==> config.mk <==
export PLATFORM = ihp-sg13g2
export DESIGN_NAME = resp_router
export DESIGN_NICKNAME = d
export VERILOG_FILES = /design/src/rtl/resp_router_pkg.sv /design/src/rtl/resp_fifo.sv /design/src/rtl/resp_router.sv
export SDC_FILE = /design/constraint.sdc
export NUM_CORES = 1
export LEC_CHECK = 0
export BUFFER_PORTS_ARGS = -buffer_cell sg13g2_buf_4
export CAP_MARGIN = 10
export CORE_MARGIN = 25
export CORE_UTILIZATION = 55
export CTS_BUF_LIST = sg13g2_buf_8
export DETAILED_ROUTE_END_ITERATION = 6
export GPL_TIMING_DRIVEN = 0
export HOLD_SLACK_MARGIN = 0.15
export PLACE_DENSITY = 0.91
export SYNTH_ARGS = -nofsm -noshare
export SYNTH_HDL_FRONTEND = slang
export SYNTH_SLANG_ARGS = --single-unit
==> constraint.sdc <==
create_clock -name clk -period 1.3 [get_ports clk]
set_clock_uncertainty 0.2 [all_clocks]
set_input_delay 0 -clock clk [delete_from_list [all_inputs] [get_ports clk]]
set_output_delay 0 -clock clk [all_outputs]
set_load 0.005 [all_outputs]
==> src/rtl/resp_router_pkg.sv <==
// Shared vector constants for the response path and the request arbiter.
// The router and its per-core buffers size themselves from these defaults.
package resp_router_pkg;

  localparam int DEF_NUM_OF_CORES = 4;
  localparam int ARB_NUM_CORES    = DEF_NUM_OF_CORES;
  localparam int DEF_DATA_WIDTH   = 64;
  localparam int DEF_RESP_DEPTH   = 4;
  localparam int CORE_ID_W        = (DEF_NUM_OF_CORES > 1) ? $clog2(DEF_NUM_OF_CORES) : 1;

  // Pointer/occupancy width: one extra bit separates full from empty.
  function automatic int resp_ptr_w(input int depth);
    return $clog2(depth) + 1;
  endfunction

  // Core id width that stays legal for a single-core build.
  function automatic int core_id_w(input int num_cores);
    return (num_cores > 1) ? $clog2(num_cores) : 1;
  endfunction

endpackage

==> src/rtl/resp_fifo.sv <==
// Single per-core response buffer: register storage, wrap-bit pointers,
// occupancy, full and empty flags.
module resp_fifo
  import resp_router_pkg::*;
#(
  parameter int DATA_WIDTH = DEF_DATA_WIDTH,
  parameter int DEPTH      = DEF_RESP_DEPTH,
  localparam int PTR_W     = resp_ptr_w(DEPTH)
) (
  input  logic                  clk,
  input  logic                  reset_n,
  input  logic                  push,
  input  logic [DATA_WIDTH-1:0] push_data,
  input  logic                  pop,
  output logic [DATA_WIDTH-1:0] head_data,
  output logic [PTR_W-1:0]      count,
  output logic                  full,
  output logic                  empty
);

  localparam int AW = PTR_W - 1;

  logic [PTR_W-1:0]      wr_ptr_r;
  logic [PTR_W-1:0]      rd_ptr_r;
  logic [DATA_WIDTH-1:0] mem_r [DEPTH];
  logic                  push_ok_s;
  logic                  pop_ok_s;

  // Status flags from the pointer pair; push/pop are guarded against full/empty.
  always_comb begin
    full      = (wr_ptr_r[PTR_W-1] != rd_ptr_r[PTR_W-1]) &&
                (wr_ptr_r[AW-1:0] == rd_ptr_r[AW-1:0]);
    empty     = (wr_ptr_r == rd_ptr_r);
    count     = wr_ptr_r - rd_ptr_r;
    push_ok_s = push & ~full;
    pop_ok_s  = pop & ~empty;
    head_data = mem_r[rd_ptr_r[AW-1:0]];
  end

  // Read/write pointers, cleared asynchronously.
  always_ff @(posedge clk or negedge reset_n) begin
    if (!reset_n) begin
      wr_ptr_r <= {PTR_W{1'b0}};
      rd_ptr_r <= {PTR_W{1'b0}};
    end else begin
      if (push_ok_s) begin
        wr_ptr_r <= wr_ptr_r + PTR_W'(1);
      end
      if (pop_ok_s) begin
        rd_ptr_r <= rd_ptr_r + PTR_W'(1);
      end
    end
  end

  // Payload storage; contents are meaningless until the pointers cover them.
  always_ff @(posedge clk) begin
    if (push_ok_s) begin
      mem_r[wr_ptr_r[AW-1:0]] <= push_data;
    end
  end

endmodule

==> src/rtl/resp_router.sv <==
// Routes memory responses to per-core FIFOs by core id; each core drains
// its own buffer independently with a valid/ready handshake.
module resp_router
  import resp_router_pkg::*;
#(
  parameter int NUM_OF_CORES = DEF_NUM_OF_CORES,
  parameter int DATA_WIDTH   = DEF_DATA_WIDTH,
  parameter int RESP_DEPTH   = DEF_RESP_DEPTH,
  localparam int CID_W       = core_id_w(NUM_OF_CORES),
  localparam int CNT_W       = resp_ptr_w(RESP_DEPTH)
) (
  input  logic                               clk,
  input  logic                               reset_n,
  input  logic                               mem_resp_valid,
  input  logic [CID_W-1:0]                   mem_resp_core_id,
  input  logic [DATA_WIDTH-1:0]              mem_resp_data,
  output logic                               mem_resp_ready,
  output logic [NUM_OF_CORES-1:0]            core_resp_valid,
  output logic [NUM_OF_CORES*DATA_WIDTH-1:0] core_resp_data,
  input  logic [NUM_OF_CORES-1:0]            core_resp_ready,
  output logic [NUM_OF_CORES*CNT_W-1:0]      core_resp_count
);

  logic [NUM_OF_CORES-1:0] full_s;
  logic [NUM_OF_CORES-1:0] empty_s;
  logic [NUM_OF_CORES-1:0] push_s;
  logic [NUM_OF_CORES-1:0] pop_s;
  logic [(2**CID_W)-1:0]   full_ext_s;

  // Ready mux: ids with no core behind them read as full and are never accepted.
  always_comb begin
    full_ext_s = {(2**CID_W){1'b1}};
    for (int i = 0; i < NUM_OF_CORES; i++) begin
      full_ext_s[i] = full_s[i];
    end
    mem_resp_ready = ~full_ext_s[mem_resp_core_id];
  end

  // One-hot push decode and handshake-qualified pops.
  always_comb begin
    core_resp_valid = ~empty_s;
    for (int i = 0; i < NUM_OF_CORES; i++) begin
      push_s[i] = mem_resp_valid & mem_resp_ready & (mem_resp_core_id == CID_W'(i));
      pop_s[i]  = core_resp_ready[i] & core_resp_valid[i];
    end
  end

  for (genvar g = 0; g < NUM_OF_CORES; g++) begin : g_core
    resp_fifo #(
      .DATA_WIDTH (DATA_WIDTH),
      .DEPTH      (RESP_DEPTH)
    ) u_fifo (
      .clk       (clk),
      .reset_n   (reset_n),
      .push      (push_s[g]),
      .push_data (mem_resp_data),
      .pop       (pop_s[g]),
      .head_data (core_resp_data[g*DATA_WIDTH +: DATA_WIDTH]),
      .count     (core_resp_count[g*CNT_W +: CNT_W]),
      .full      (full_s[g]),
      .empty     (empty_s[g])
    );
  end

endmodule

* Yosys cells after proc, flatten, opt, wreduce, memory -nomap -nowiden
Memory sizes are Yosys's and may differ from the RTL's.
Cells that the tools add are included.
** Storage, ports and cells
- Input bits :: 73
- Logic and storage cells :: 82
- Memory bits (read-only) :: 0
- RAM bits :: 1024
- Output and inout bits :: 273
- Memories kept :: 4
- Register bits after elaboration :: 24
- Bits in latches :: 0
** Operators by class
- Div/mod/pow operators :: 0
- Bitwise gates (word level) :: 27
- Reduce and logical (&&, ||, !) cells :: 5
- Order comparisons :: 1
- $mul :: 0
- Shift operators :: 0
- Add/sub/neg operators :: 12
- Eq/ne operators :: 15
- Multiplexer cells :: 10
** Memory list
- g_core[0].u_fifo.mem_r :: depth 4, width 64, rd ports 1, clocked after memory_dff 0, write ports 1, line resp_fifo.sv:25 : logic [DATA_WIDTH-1:0] mem_r [DEPTH];
- g_core[1].u_fifo.mem_r :: depth 4, width 64, rd ports 1, clocked after memory_dff 0, write ports 1, line resp_fifo.sv:25
- g_core[2].u_fifo.mem_r :: depth 4, width 64, rd ports 1, clocked after memory_dff 0, write ports 1, line resp_fifo.sv:25
- g_core[3].u_fifo.mem_r :: depth 4, width 64, rd ports 1, clocked after memory_dff 0, write ports 1, line resp_fifo.sv:25
** Operator list (count)
- $add A3 B1 Y3 const B :: 8
- $and A1 B1 Y1 :: 17
- $eq A3 B3 Y1 :: 4
- $sub A3 B3 Y3 :: 4
- $mux W1 :: 9
- $not A1 Y1 :: 9
- $eq A2 B2 Y1 :: 4
- $eq A2 B2 Y1 const B :: 2
- $logic_and A1 B1 Y1 :: 4
- $ne A1 B1 Y1 :: 4
- $not A4 Y4 :: 1
- $lt A2 B3 Y1 const B :: 1
- $bmux W1 S2 :: 1
- $eq A2 B1 Y1 const B :: 1
- $logic_not A2 Y1 :: 1

* Logic depth before layout (Yosys ltp)
Gate-level depths: netlist of the first run.
- Depth in word-level cells :: 10
- Gate-level depth with buffers :: 9

* By module
A second synthesis of the first run with hierarchy kept.
** Unflattened totals
- Cells, all modules :: 2689
- Area, all modules :: 84543.8 µm²
** Modules (own cells, without submodules)
- resp_fifo :: seq. area each 12835.1 µm², cells an instance 668, times used 4, area each 21096.0 µm²
- resp_router :: seq. area each 0.0 µm², cells an instance 17, times used 1, area each 159.7 µm²

* Worst setup path before layout of the first run
No wires, ideal clock.
- Path type :: register -> register
- Start point :: register g_core[0].u_fifo.wr_ptr_r[0]
- End point :: memory g_core[0].u_fifo.mem_r[3][10] in the netlist's numbering
- Cell stages (with the launch flop) :: 10
- Clock period less this slack :: 1477 ps
- Required time :: 978 ps
- Arrival time :: 1155 ps
- Library setup time :: 122 ps
- Path slack :: -177 ps
- Path through :: dfrbpq_1 buf_8 xor2_1 or4_1 buf_8 and4_1 buf_4 buf_16 buf_16 mux2_1
** On the way
- Longest elaborated chain between the ends :: 10
** Ends and longest elaborated chain
- start, declared :: line resp_fifo.sv:23 : logic [PTR_W-1:0] wr_ptr_r;
- start signal, assigned :: line resp_fifo.sv:43 : wr_ptr_r <= {PTR_W{1'b0}};
- start signal, assigned :: line resp_fifo.sv:47 : wr_ptr_r <= wr_ptr_r + PTR_W'(1);
- $eq A2 B2 Y1 :: line resp_fifo.sv:32 : (wr_ptr_r[AW-1:0] == rd_ptr_r[AW-1:0]);
- $logic_and A1 B1 Y1 :: line resp_fifo.sv:31 : full = (wr_ptr_r[PTR_W-1] != rd_ptr_r[PTR_W-1]) &&
- $bmux W1 S2 :: line resp_router.sv:36 : mem_resp_ready = ~full_ext_s[mem_resp_core_id];
- $mux W1 (implied by the code) :: line resp_router.sv:36
- $not A1 Y1 :: line resp_router.sv:36
- $and A1 B1 Y1 (2 in series) :: line resp_router.sv:43 : push_s[i] = mem_resp_valid & mem_resp_ready & (mem_resp_core_id == CID_W'(i));
- $and A1 B1 Y1 :: line resp_fifo.sv:35 : push_ok_s = push & ~full;
- $mux W1 :: line resp_fifo.sv:57 : if (push_ok_s) begin
- $mux W1 (implied by the code) :: line resp_fifo.sv:58 : mem_r[wr_ptr_r[AW-1:0]] <= push_data;
- end, declared :: line resp_fifo.sv:25
Parallel ways exist; a longest one is shown, timed or not. The select of a mux whose other input is x is not followed.

* Final worst setup path of the first run
- Start point :: register g_core[0].u_fifo.rd_ptr_r[0]
- End point :: memory g_core[0].u_fifo.mem_r[3][51] in the netlist's numbering
** On the way
- Longest elaborated chain between the ends :: 10
** Ends and longest elaborated chain
- start, declared :: line resp_fifo.sv:24 : logic [PTR_W-1:0] rd_ptr_r;
- start signal, assigned :: line resp_fifo.sv:44 : rd_ptr_r <= {PTR_W{1'b0}};
- start signal, assigned :: line resp_fifo.sv:50 : rd_ptr_r <= rd_ptr_r + PTR_W'(1);
- $eq A2 B2 Y1 * :: line resp_fifo.sv:32
- $logic_and A1 B1 Y1 * :: line resp_fifo.sv:31
- $bmux W1 S2 :: line resp_router.sv:36
- $mux W1 (implied by the code) :: line resp_router.sv:36
- $not A1 Y1 :: line resp_router.sv:36
- $and A1 B1 Y1 (2 in series) :: line resp_router.sv:43
- $and A1 B1 Y1 * :: line resp_fifo.sv:35
- $mux W1 * :: line resp_fifo.sv:57
- $mux W1 (implied by the code) * :: line resp_fifo.sv:58
Every way passes the cells marked *; elsewhere a longest branch is shown, timed or not. The select of a mux whose other input is x is not followed.

==> results.toml, run 1 <==
[outcome]
status = "finished with violations"
violations = "hold timing, fanout limit, setup timing"

[setup_path]
rr_worst_depth = 13
crit_fanout = 8
arrival_ns = 2.05
crit_type = "reg2reg"
rrSetupSlack_ns = -0.62
startpoint = "g_core[0].u_fifo.rd_ptr_r[0]"
timing.rr.end = "g_core[0].u_fifo.mem_r[3][51]"
reg2reg_from = "g_core[0].u_fifo.rd_ptr_r[0]"
endpoint_kind = "flop"
cp.required_ns = 1.43
cp-start-kind = "flop"

[yosys]
synth_area_per_cell_um2 = 30.9
synth_top_area_share_pct = 59.6
yosys.area.top_type = "dfrbpq_1"
synth.most_common_cell = "dfrbpq_1"
ys_top_cells_by_count = "dfrbpq_1 (1048), mux2_1 (1024), mux4_1 (256)"
syn_inst = 2788
synth_top_cells_by_area = "dfrbpq_1 (60%), mux2_1 (22%), mux4_1 (11%)"
yosysWarnings = 1
netlist_area_um2 = 86100
seq_area_frac_synth_pct = 59.6
synth_cell_types = 30
synth_ff_type = "dfrbpq_1"
synth-seq-cells = 1048

[sta]
fin_setup_tns_ns = -546.28
tightest_slew_ns = 0.328
setup_violations = 1336
setup_ws_ns = -0.622
whs_ns = -0.0942
rsz0062_at_grt = "yes"
hold_viol = 16
relSlewSlack_pct = 86.9
period_needed_ns = 1.92
fanout_violations = 1
slew_violations = 0
fmax_mhz = 520
finalCritPeriodShare_pct = 148

[global_routing]
grt_pass1_vias = 37591
grt_first_pass_wirelength_um = 366000
grt_usage_pct = 16.8
antenna_found_initial = 3
grt_overflow = 0
grt_max_degree = 17

[min_path]
hold_depth = 5
worst_hold_path.endpoint = "g_core[2].u_fifo.wr_ptr_r[1]"
worstHoldPathType = "in2reg"
hp-start = "mem_resp_core_id[1]"

[power]
power_switching_mw = 42.6
internal_power_mw = 122
power.density_nw_per_um2 = 1240
p_seq_share_pct = 44.2
p_clk_share_pct = 12.4
p_comb_share_pct = 43.4
p_leak_nw = 3210
power_mw = 164
vdd_drop_max_mv = 98.6
power_switching_share_pct = 25.9

[cts]
clkSinkCount = 1048
cts_buffer_depth = 4
cts_buffers = 181
insertion_delay_ns = 0.46
cts_max_level = 5
cts_tree = "built"
root_buffer = "buf_8"
path_clk_slew_ns = 0.04

[layout]
final_util_pct = 85.3
drive_gt1_share_pct = 16.8
areaGrowthSynthToFinish_pct = 53.8
num-nets-final = 5835
instances_no_fill = 5767
antenna_cells = 0
fillers = 3538

[routing]
drc_errors = 0
vias = 40651
drt-total-wl_um = 307000
ant_nets = 0
firstDrtPassIters = 5
routedWlPerCell_um = 53.3
drt_iter0_markers = 4450
vias_per_cell = 7.05

[placement]
routabilityCongestion = 0.524
place_inst = 4326
place_ws_ns = -1.52
io_buffer_count = 279
dpl.hpwl_um = 147000

[floorplanning]
tapcell.inserted = 0
rows = 104
die_x_um = 446
core_area_um2 = 155000
die_area_um2 = 199000
start_util_pct = 55.4
boundaryPins = 346
die_height_um = 446

[job]
max_cap_viol_count = 0
[cells in the final DEF (no fill, tap or decap), types with 2 or more instances in the layout]
| cell type | Yosys | final |
|---|---|---|
| buf_16 | 24 | 269 |
| buf_8 | 91 | 356 |
| nand2b_1 | 3 | 3 |
| xor2_1 | 10 | 10 |
| nand3_1 | 13 | 13 |
| buf_1 | 175 | 340 |
| nand2_2 | 0 | 3 |
| inv_2 | 2 | 2 |
| tiehi | 1 | 1024 |
| inv_1 | 9 | 11 |
| and4_1 | 3 | 3 |
| dfrbpq_2 | 0 | 7 |
| nand4_1 | 15 | 15 |
| mux2_1 | 1024 | 1023 |
| a21oi_1 | 2 | 2 |
| nor3_2 | 2 | 2 |
| xnor2_1 | 37 | 37 |
| o21ai_1 | 4 | 4 |
| dlygate4sd3_1 | 0 | 993 |
| nor2b_1 | 4 | 4 |
| mux4_1 | 256 | 256 |
| nor4_2 | 2 | 2 |
| buf_4 | 19 | 287 |
| buf_2 | 19 | 36 |
| nor3_1 | 2 | 2 |
| nor2_1 | 3 | 3 |
| nand2_1 | 15 | 12 |
| dfrbpq_1 | 1048 | 1041 |
[registers in the layout, indices dropped and copies added, names as in the netlist]
register and flops:
g_core.u_fifo.wr_ptr_r 12, g_core.u_fifo.mem_r 1024, g_core.u_fifo.rd_ptr_r 12
[final cells by class]
| cell class | count | area, um^2 | share of cell area [%] |
|---|---|---|---|
| inverters | 11 | 63.5 | 0.0480 |
| flip-flops and latches | 1048 | 51400 | 38.8 |
| plain buffers | 306 | 6910 | 5.22 |
| multi-input cells | 1400 | 29800 | 22.5 |
| tie cells | 1024 | 7430 | 5.61 |
| clock buffers | 185 | 4360 | 3.30 |
| repair buffers | 1790 | 32500 | 24.5 |
| clock inverters | 3 | 29.0 | 0.0219 |
[power by group through the flow]
stage	combinational, mW	sequential (mW)	clock, mW
3_3_place_gp	41.3	70.3	0
3_5_place_dp	43.1	71.1	0
5_1_grt	73.9	73.2	21.1
4_1_cts	62.5	69.8	18.7
6_report	71.4	72.6	20.4
2_1_floorplan	25.1	68.7	0
[worst max path at each step]
stage                                                to  slack (ns)
final                     g_core[0].u_fifo.mem_r[3][51]       -0.62
after global routing      g_core[0].u_fifo.mem_r[3][45]       -0.72
after CTS                           core_resp_data[183]       -0.59
after detailed placement  g_core[2].u_fifo.mem_r[1][22]       -1.52
after global placement              core_resp_data[167]       -0.54
after floorplan           g_core[0].u_fifo.mem_r[3][10]       -0.15
[critical path, cell delays in order, from the launching register on]
cell      delay [ns]
dfrbpq_2        0.22
buf_16          0.08
xor2_1          0.15
or4_1           0.13
buf_8           0.09
buf_8           0.07
and4_1          0.19
buf_8           0.11
buf_16          0.07
buf_16          0.08
buf_16          0.08
buf_16          0.08
buf_16          0.07
mux2_1          0.18
[cells by family (layout without fill, tap and decap cells)]
kind of cell	after synthesis	in the layout	synth area share, %
xor gates and xnor gates	47	47	0.792
DFF	1048	1048	59.6
and+or+nand+nor	67	67	0.784
buffers and inverters	339	2295	5.83
AOI/OAI and AO/OA	6	6	0.0632
muxes	1280	1280	32.9
other	1	1024	0.00843
[metrics by stage]
stage	area, um^2	hold slack, ns
after floorplan	95000	-0.103
after global placement	99000	-0.00902
after detailed placement	101000	-0.00617
after CTS	126000	-0.278
after global routing	132000	-0.163
final	132000	-0.0942
[per-layer routing]
metal,routed length (um),vias to the layer above,GRT usage [%]
Metal2,154000,20996,43.9
Metal1,-,16358,-
Metal5,280,-,0.0188
Metal4,40200,43,2.76
Metal3,113000,3254,23.0
[what timing repair did]
item                                     CTS  global route
endpoints found under the setup margin  1315          1326
gates resized for setup                  604           337
hold endpoints to repair                1072           169
pin swaps                                 18            17
cloned                                     0             0
hold buffers                             927            66
setup buffers                            120           165
(Power assumes the default switching activity.)
==> inputs of run 2 (changes only) <==
--- a/config.mk
+++ b/config.mk
@@ -13,7 +13,8 @@
 export DETAILED_ROUTE_END_ITERATION = 6
 export GPL_TIMING_DRIVEN = 0
 export HOLD_SLACK_MARGIN = 0.15
-export PLACE_DENSITY = 0.91
+export PLACE_DENSITY = 0.8
+export SETUP_SLACK_MARGIN = 0.15
 export SYNTH_ARGS = -nofsm -noshare
 export SYNTH_HDL_FRONTEND = slang
 export SYNTH_SLANG_ARGS = --single-unit
==> run 2 against run 1 <==
The run still ends with hold timing, fanout limit, setup timing unresolved. Die area unchanged. Clock power down 3%. Worst setup slack better by 0.0022 ns. Critical endpoint is now g_core[3].u_fifo.mem_r[2][46]. Hold slack worse by 0.13 ns. Count of clock-buffer cells in the layout down 2. Critical path depth unchanged. Non-clock buffer count up 10. Final cell count about the same. Routed wire length down 8.6%. Via count down 5.6%. Register-to-register slack about the same. Cell area up 0.92%.
==> results.toml, run 2 (synthesized netlist as in run 1, its figures left out) <==
[outcome]
status = "finished with violations"
violations = "hold timing, fanout limit, setup timing"

[sta]
fmax_mhz = 521
fanout_violations = 1
finalCritPeriodShare_pct = 148
period_needed_ns = 1.92
whs_ns = -0.221
hold_viol = 8
relSlewSlack_pct = 88.2
tightest_slew_ns = 0.297
setup_violations = 1318
rsz0062_at_grt = "yes"
setup_ws_ns = -0.620
slew_violations = 0

[global_routing]
grt_first_pass_wirelength_um = 348000
grt_max_degree = 17
grt_usage_pct = 15.8
grt_overflow = 0
grt_pass1_vias = 37159
antenna_found_initial = 0

[layout]
num-nets-final = 5844
multi_input_area_um2 = 29800
most-common-layout-cells = "dfrbpq_1 (1040), tiehi (1024), mux2_1 (1021)"
largest_reg_flops = 1024
antenna_cells = 0
fillers = 3686
areaGrowthSynthToFinish_pct = 55.2
drive_gt1_share_pct = 17.2
final_common_cell = "dfrbpq_1"
area.sequential_um2 = 51400

[min_path]
worstHoldPathType = "in2reg"

[cts]
cts_buffers = 180
root_buffer = "buf_8"
path_clk_slew_ns = 0.04
insertion_delay_ns = 0.46
cts_tree = "built"
cts_buffer_depth = 4
clkSinkCount = 1048
cts_max_level = 5

[routing]
routedWlPerCell_um = 48.7
drt-total-wl_um = 281000
firstDrtPassIters = 5
ant_nets = 0
drc_errors = 0
vias_per_cell = 6.65
drt_iter0_markers = 3747
vias = 38380

[power]
p_leak_nw = 3120
power_mw = 164
power.density_nw_per_um2 = 1220
vdd_drop_max_mv = 43.3

[placement]
io_buffer_count = 279
dpl.hpwl_um = 143000
routabilityCongestion = 0.515

[setup_path]
endpoint_kind = "flop"
crit_fanout = 8
arrival_ns = 2.06
cp-start-kind = "flop"
cp.required_ns = 1.44
crit_type = "reg2reg"

[floorplanning]
tapcell.inserted = 0
core_area_um2 = 155000
die_area_um2 = 199000
rows = 104
start_util_pct = 55.4
die_x_um = 446
boundaryPins = 346
die_height_um = 446

[job]
max_cap_viol_count = 0
## run 2: changes by cell type in the layout (fill, tap and decap cells not counted), moves of 6 or more
cell           delta
buf_2             +9
buf_4            -22
buf_1             +9
inv_1             -6
buf_8            -11
buf_16           +43
dlygate4sd3_1    -20
## run 2: what timing repair did
action,CTS,global route
gates resized for setup,771,217
hold buffers,939,34
setup buffers,180,110
setup endpoints to repair,1320,1321
pin swaps,17,18
endpoints found under the hold margin,1073,250
gates cloned,0,0
## run 2: power breakdown
group | switching, mW | internal [mW] | total, mW
combinational | 24.1 | 47.7 | 71.8
clock | 9.42 | 10.4 | 19.8
sequential | 6.78 | 65.1 | 71.9
total | 40.3 | 123 | 164
## run 2: layout make-up
cell class	count	share of cell area, %
Clock buffer	183	3.23
Tie cell	1024	5.56
Sequential cell	1048	38.4
Multi-Input combinational cell	1400	22.3
Buffer	328	6.08
Timing Repair Buffer	1778	24.3
Inverter	11	0.0720
## run 2: path summary, 6_finish.rpt
kind	cells after the start	slack, ns	startpoint	to
worst max-delay path	13	-0.62	g_core[3].u_fifo.rd_ptr_r[0]	g_core[3].u_fifo.mem_r[2][46]
worst min-delay path	5	-0.22	mem_resp_core_id[1]	g_core[2].u_fifo.wr_ptr_r[1]
worst max register to register	13	-0.62	g_core[3].u_fifo.rd_ptr_r[0]	g_core[3].u_fifo.mem_r[2][46]
worst min register to register	1	0.12	g_core[3].u_fifo.mem_r[1][11]	g_core[3].u_fifo.mem_r[1][11]
max in group asynchronous	4	0.25	reset_n	g_core[2].u_fifo.wr_ptr_r[2]
min in group asynchronous	4	0.38	reset_n	g_core[1].u_fifo.wr_ptr_r[0]
## run 2: per-stage QoR
step	cells	TNS [ns]	area [um^2]	setup WS, ns	utilization [%]
2_1_floorplan	3811	-76.08	95200	-0.152	-
3_3_place_gp	4090	-320.55	99200	-0.523	63.9
3_5_place_dp	4326	-1280.23	101000	-1.41	65.0
4_1_cts	5628	-397.25	129000	-0.479	83.3
5_1_grt	5772	-644.06	134000	-0.725	86.0
6_report	5772	-548.40	134000	-0.620	86.0
## run 2: metal layers
metal / routed length, um / global-route usage (%)
Metal5: 286 / 0.0445
Metal4: 22400 / 1.47
Metal3: 108000 / 22.9
Metal2: 150000 / 40.8
## run 2: critical path, stage by stage (launching register included)
cell and delay [ns]:
dfrbpq_1 0.20, buf_8 0.09, xnor2_1 0.12, buf_1 0.10
nand4_1 0.06, buf_4 0.12, buf_8 0.08, nand4_1 0.18
buf_8 0.14, buf_16 0.10, buf_8 0.09, buf_16 0.07
buf_16 0.08, mux2_1 0.15
==> inputs of run 3 (changes only) <==
--- a/config.mk
+++ b/config.mk
@@ -13,7 +13,7 @@
 export DETAILED_ROUTE_END_ITERATION = 6
 export GPL_TIMING_DRIVEN = 0
 export HOLD_SLACK_MARGIN = 0.15
-export PLACE_DENSITY = 0.8
+export PLACE_DENSITY_LB_ADDON = 0.12
 export SETUP_SLACK_MARGIN = 0.15
 export SYNTH_ARGS = -nofsm -noshare
 export SYNTH_HDL_FRONTEND = slang
==> run 3 against run 2 <==
Sequential power fell by 2%. Maximum frequency rose by 1.4%. Highest routed layer unchanged. Register-to-register slack better by 0.05 ns. Combinational power fell by 3%. First-iteration DRC count shrank 36%. Routed wire length is 14% lower. Flip-flop and latch count is the same. Sequential share of layout area is 0.27 points higher. Cell area shrank 0.69%. The flow still finishes with violations (hold timing, fanout limit, setup timing).
==> results.toml, run 3 (synthesized netlist as in run 1, its figures left out) <==
[placement]
place_ws_ns = -1.41
routabilityCongestion = 0.509
io_buffer_count = 279
dpl_cell_area_um2 = 101000
dpl.hpwl_um = 142000

[min_path]
hp-start = "mem_resp_core_id[1]"
worst_hold_path.endpoint = "g_core[3].u_fifo.wr_ptr_r[0]"
hold_depth = 5
worstHoldPathType = "in2reg"

[cts]
path_clk_slew_ns = 0.03
clkSinkCount = 1048
insertion_delay_ns = 0.46
cts_tree = "built"
cts_buffers = 180
cts_buffer_depth = 4
cts_max_level = 5
root_buffer = "buf_8"

[sta]
fmax_mhz = 528
tightest_slew_ns = 0.307
hold_viol = 20
period_needed_ns = 1.89
rsz0062_at_grt = "yes"
whs_ns = -0.238
fanout_violations = 1
finalCritPeriodShare_pct = 146
slew_violations = 0
relSlewSlack_pct = 87.7
setup_ws_ns = -0.593
setup_violations = 1317

[layout]
drive_gt1_share_pct = 16.7
areaGrowthSynthToFinish_pct = 54.1
largest_reg_flops = 1024
final_common_cell = "dfrbpq_1"
most-common-layout-cells = "dfrbpq_1 (1041), mux2_1 (1024), tiehi (1024)"
num-nets-final = 5870
fillers = 3972
antenna_cells = 0
postLayoutCellArea_um2 = 133000
final_util_pct = 85.4

[floorplanning]
core_area_um2 = 155000
die_area_um2 = 199000
die_height_um = 446
die_x_um = 446
tapcell.inserted = 0
start_util_pct = 55.4
boundaryPins = 346
rows = 104

[global_routing]
grt_first_pass_wirelength_um = 324000
grt_overflow = 0
metal4_usage_pct = 0.350
grt_pass1_vias = 36094
antenna_found_initial = 0
grt_max_degree = 17
grt_usage_pct = 14.6
use_metal3_pct = 22.0
top_usage_layer = "Metal2"
use_metal2_pct = 37.4

[outcome]
violations = "hold timing, fanout limit, setup timing"
status = "finished with violations"

[routing]
drc_errors = 0
drt-total-wl_um = 242000
vias_per_cell = 6.06
drt_iter0_markers = 2388
ant_nets = 0
routedWlPerCell_um = 41.8
firstDrtPassIters = 5
vias = 35163

[setup_path]
crit_fanout = 3
timing.rr.end = "g_core[0].u_fifo.mem_r[0][24]"
reg2reg_from = "g_core[0].u_fifo.wr_ptr_r[0]"
rrSetupSlack_ns = -0.57
startpoint = "g_core[0].u_fifo.rd_ptr_r[1]"
critPathMostFrequentCell = "buf_1"
cp-start-kind = "flop"
crit_chain = "buf_8 > xor2_1 > buf_1 > buf_1 > buf_1 > buf_1 > buf_1 > buf_2 > buf_2 > buf_2 > xnor2_1 > buf_4"
endpoint_kind = "output pin"
arrival_ns = 1.69
crit_type = "reg2out"
critPathSlowestCell = "dfrbpq_1"
cp.required_ns = 1.10
cpPeakStageDelay_ns = 0.19
rr_worst_depth = 11

[power]
vdd_drop_max_mv = 58.2
p_leak_nw = 3100
power.density_nw_per_um2 = 1210

[job]
max_cap_viol_count = 0
[run 3: cell count changes in the layout (fill, tap and decap cells not counted), moves of 4 or more]
cell,before,now
buf_2,45,57
buf_16,312,267
buf_8,345,352
buf_1,349,341
inv_1,5,9
buf_4,265,279
dlygate4sd3_1,973,1019
[run 3: stage by stage]
step                total power [mW]  TNS [ns]  instances
global route                     165   -568.85       5798
CTS                              153   -413.33       5674
finish                           160   -472.35       5798
floorplan                       93.8    -76.08       3811
global placement                 112   -322.90       4090
detailed placement               114  -1262.58       4326
[run 3: area by class of cell]
| class | instances | area, um^2 | share of cell area (%) |
|---|---|---|---|
| flip-flops and latches | 1048 | 51400 | 38.7 |
| repair buffers | 1804 | 31800 | 23.9 |
| multi-input cells | 1400 | 29800 | 22.4 |
| plain buffers | 328 | 8010 | 6.04 |
| tie cells | 1024 | 7430 | 5.60 |
| clock buffers | 183 | 4320 | 3.25 |
| inverters | 11 | 63.5 | 0.0479 |
[run 3: power breakdown]
part / switching [mW] / internal, mW / total [mW]
Sequential: 5.60 / 65.1 / 70.7
Clock: 8.90 / 10.4 / 19.3
Combinational: 22.1 / 47.8 / 70.0
[run 3: worst max-delay path by stage]
stage | end | slack, ns
detailed placement | g_core[0].u_fifo.mem_r[3][42] | -1.41
floorplan | g_core[0].u_fifo.mem_r[3][10] | -0.15
finish | core_resp_count[1] | -0.59
global placement | core_resp_data[36] | -0.48
CTS | core_resp_count[1] | -0.51
global route | core_resp_count[1] | -0.75
[run 3: layer usage]
metal	vias up	wire length [um]
Metal3	1105	98100
Metal4	8	11200
Metal2	17631	133000
Metal5	-	146
Metal1	16419	-
[run 3: repair_timing]
item                                   4_1_cts  5_1_grt
setup endpoints to repair                 1318     1319
endpoints found under the hold margin     1072      224
gates resized for setup                    805       79
setup buffers                              219       51
hold buffers                               946       73
pin swaps                                   15       17
[run 3: worst max-delay path: cells and delay by family, from the launching register on]
family / cells / cell delay, ns
xor gates and xnor gates: 2 / 0.25
buffers and inverters: 10 / 0.80
DFF: 1 / 0.19
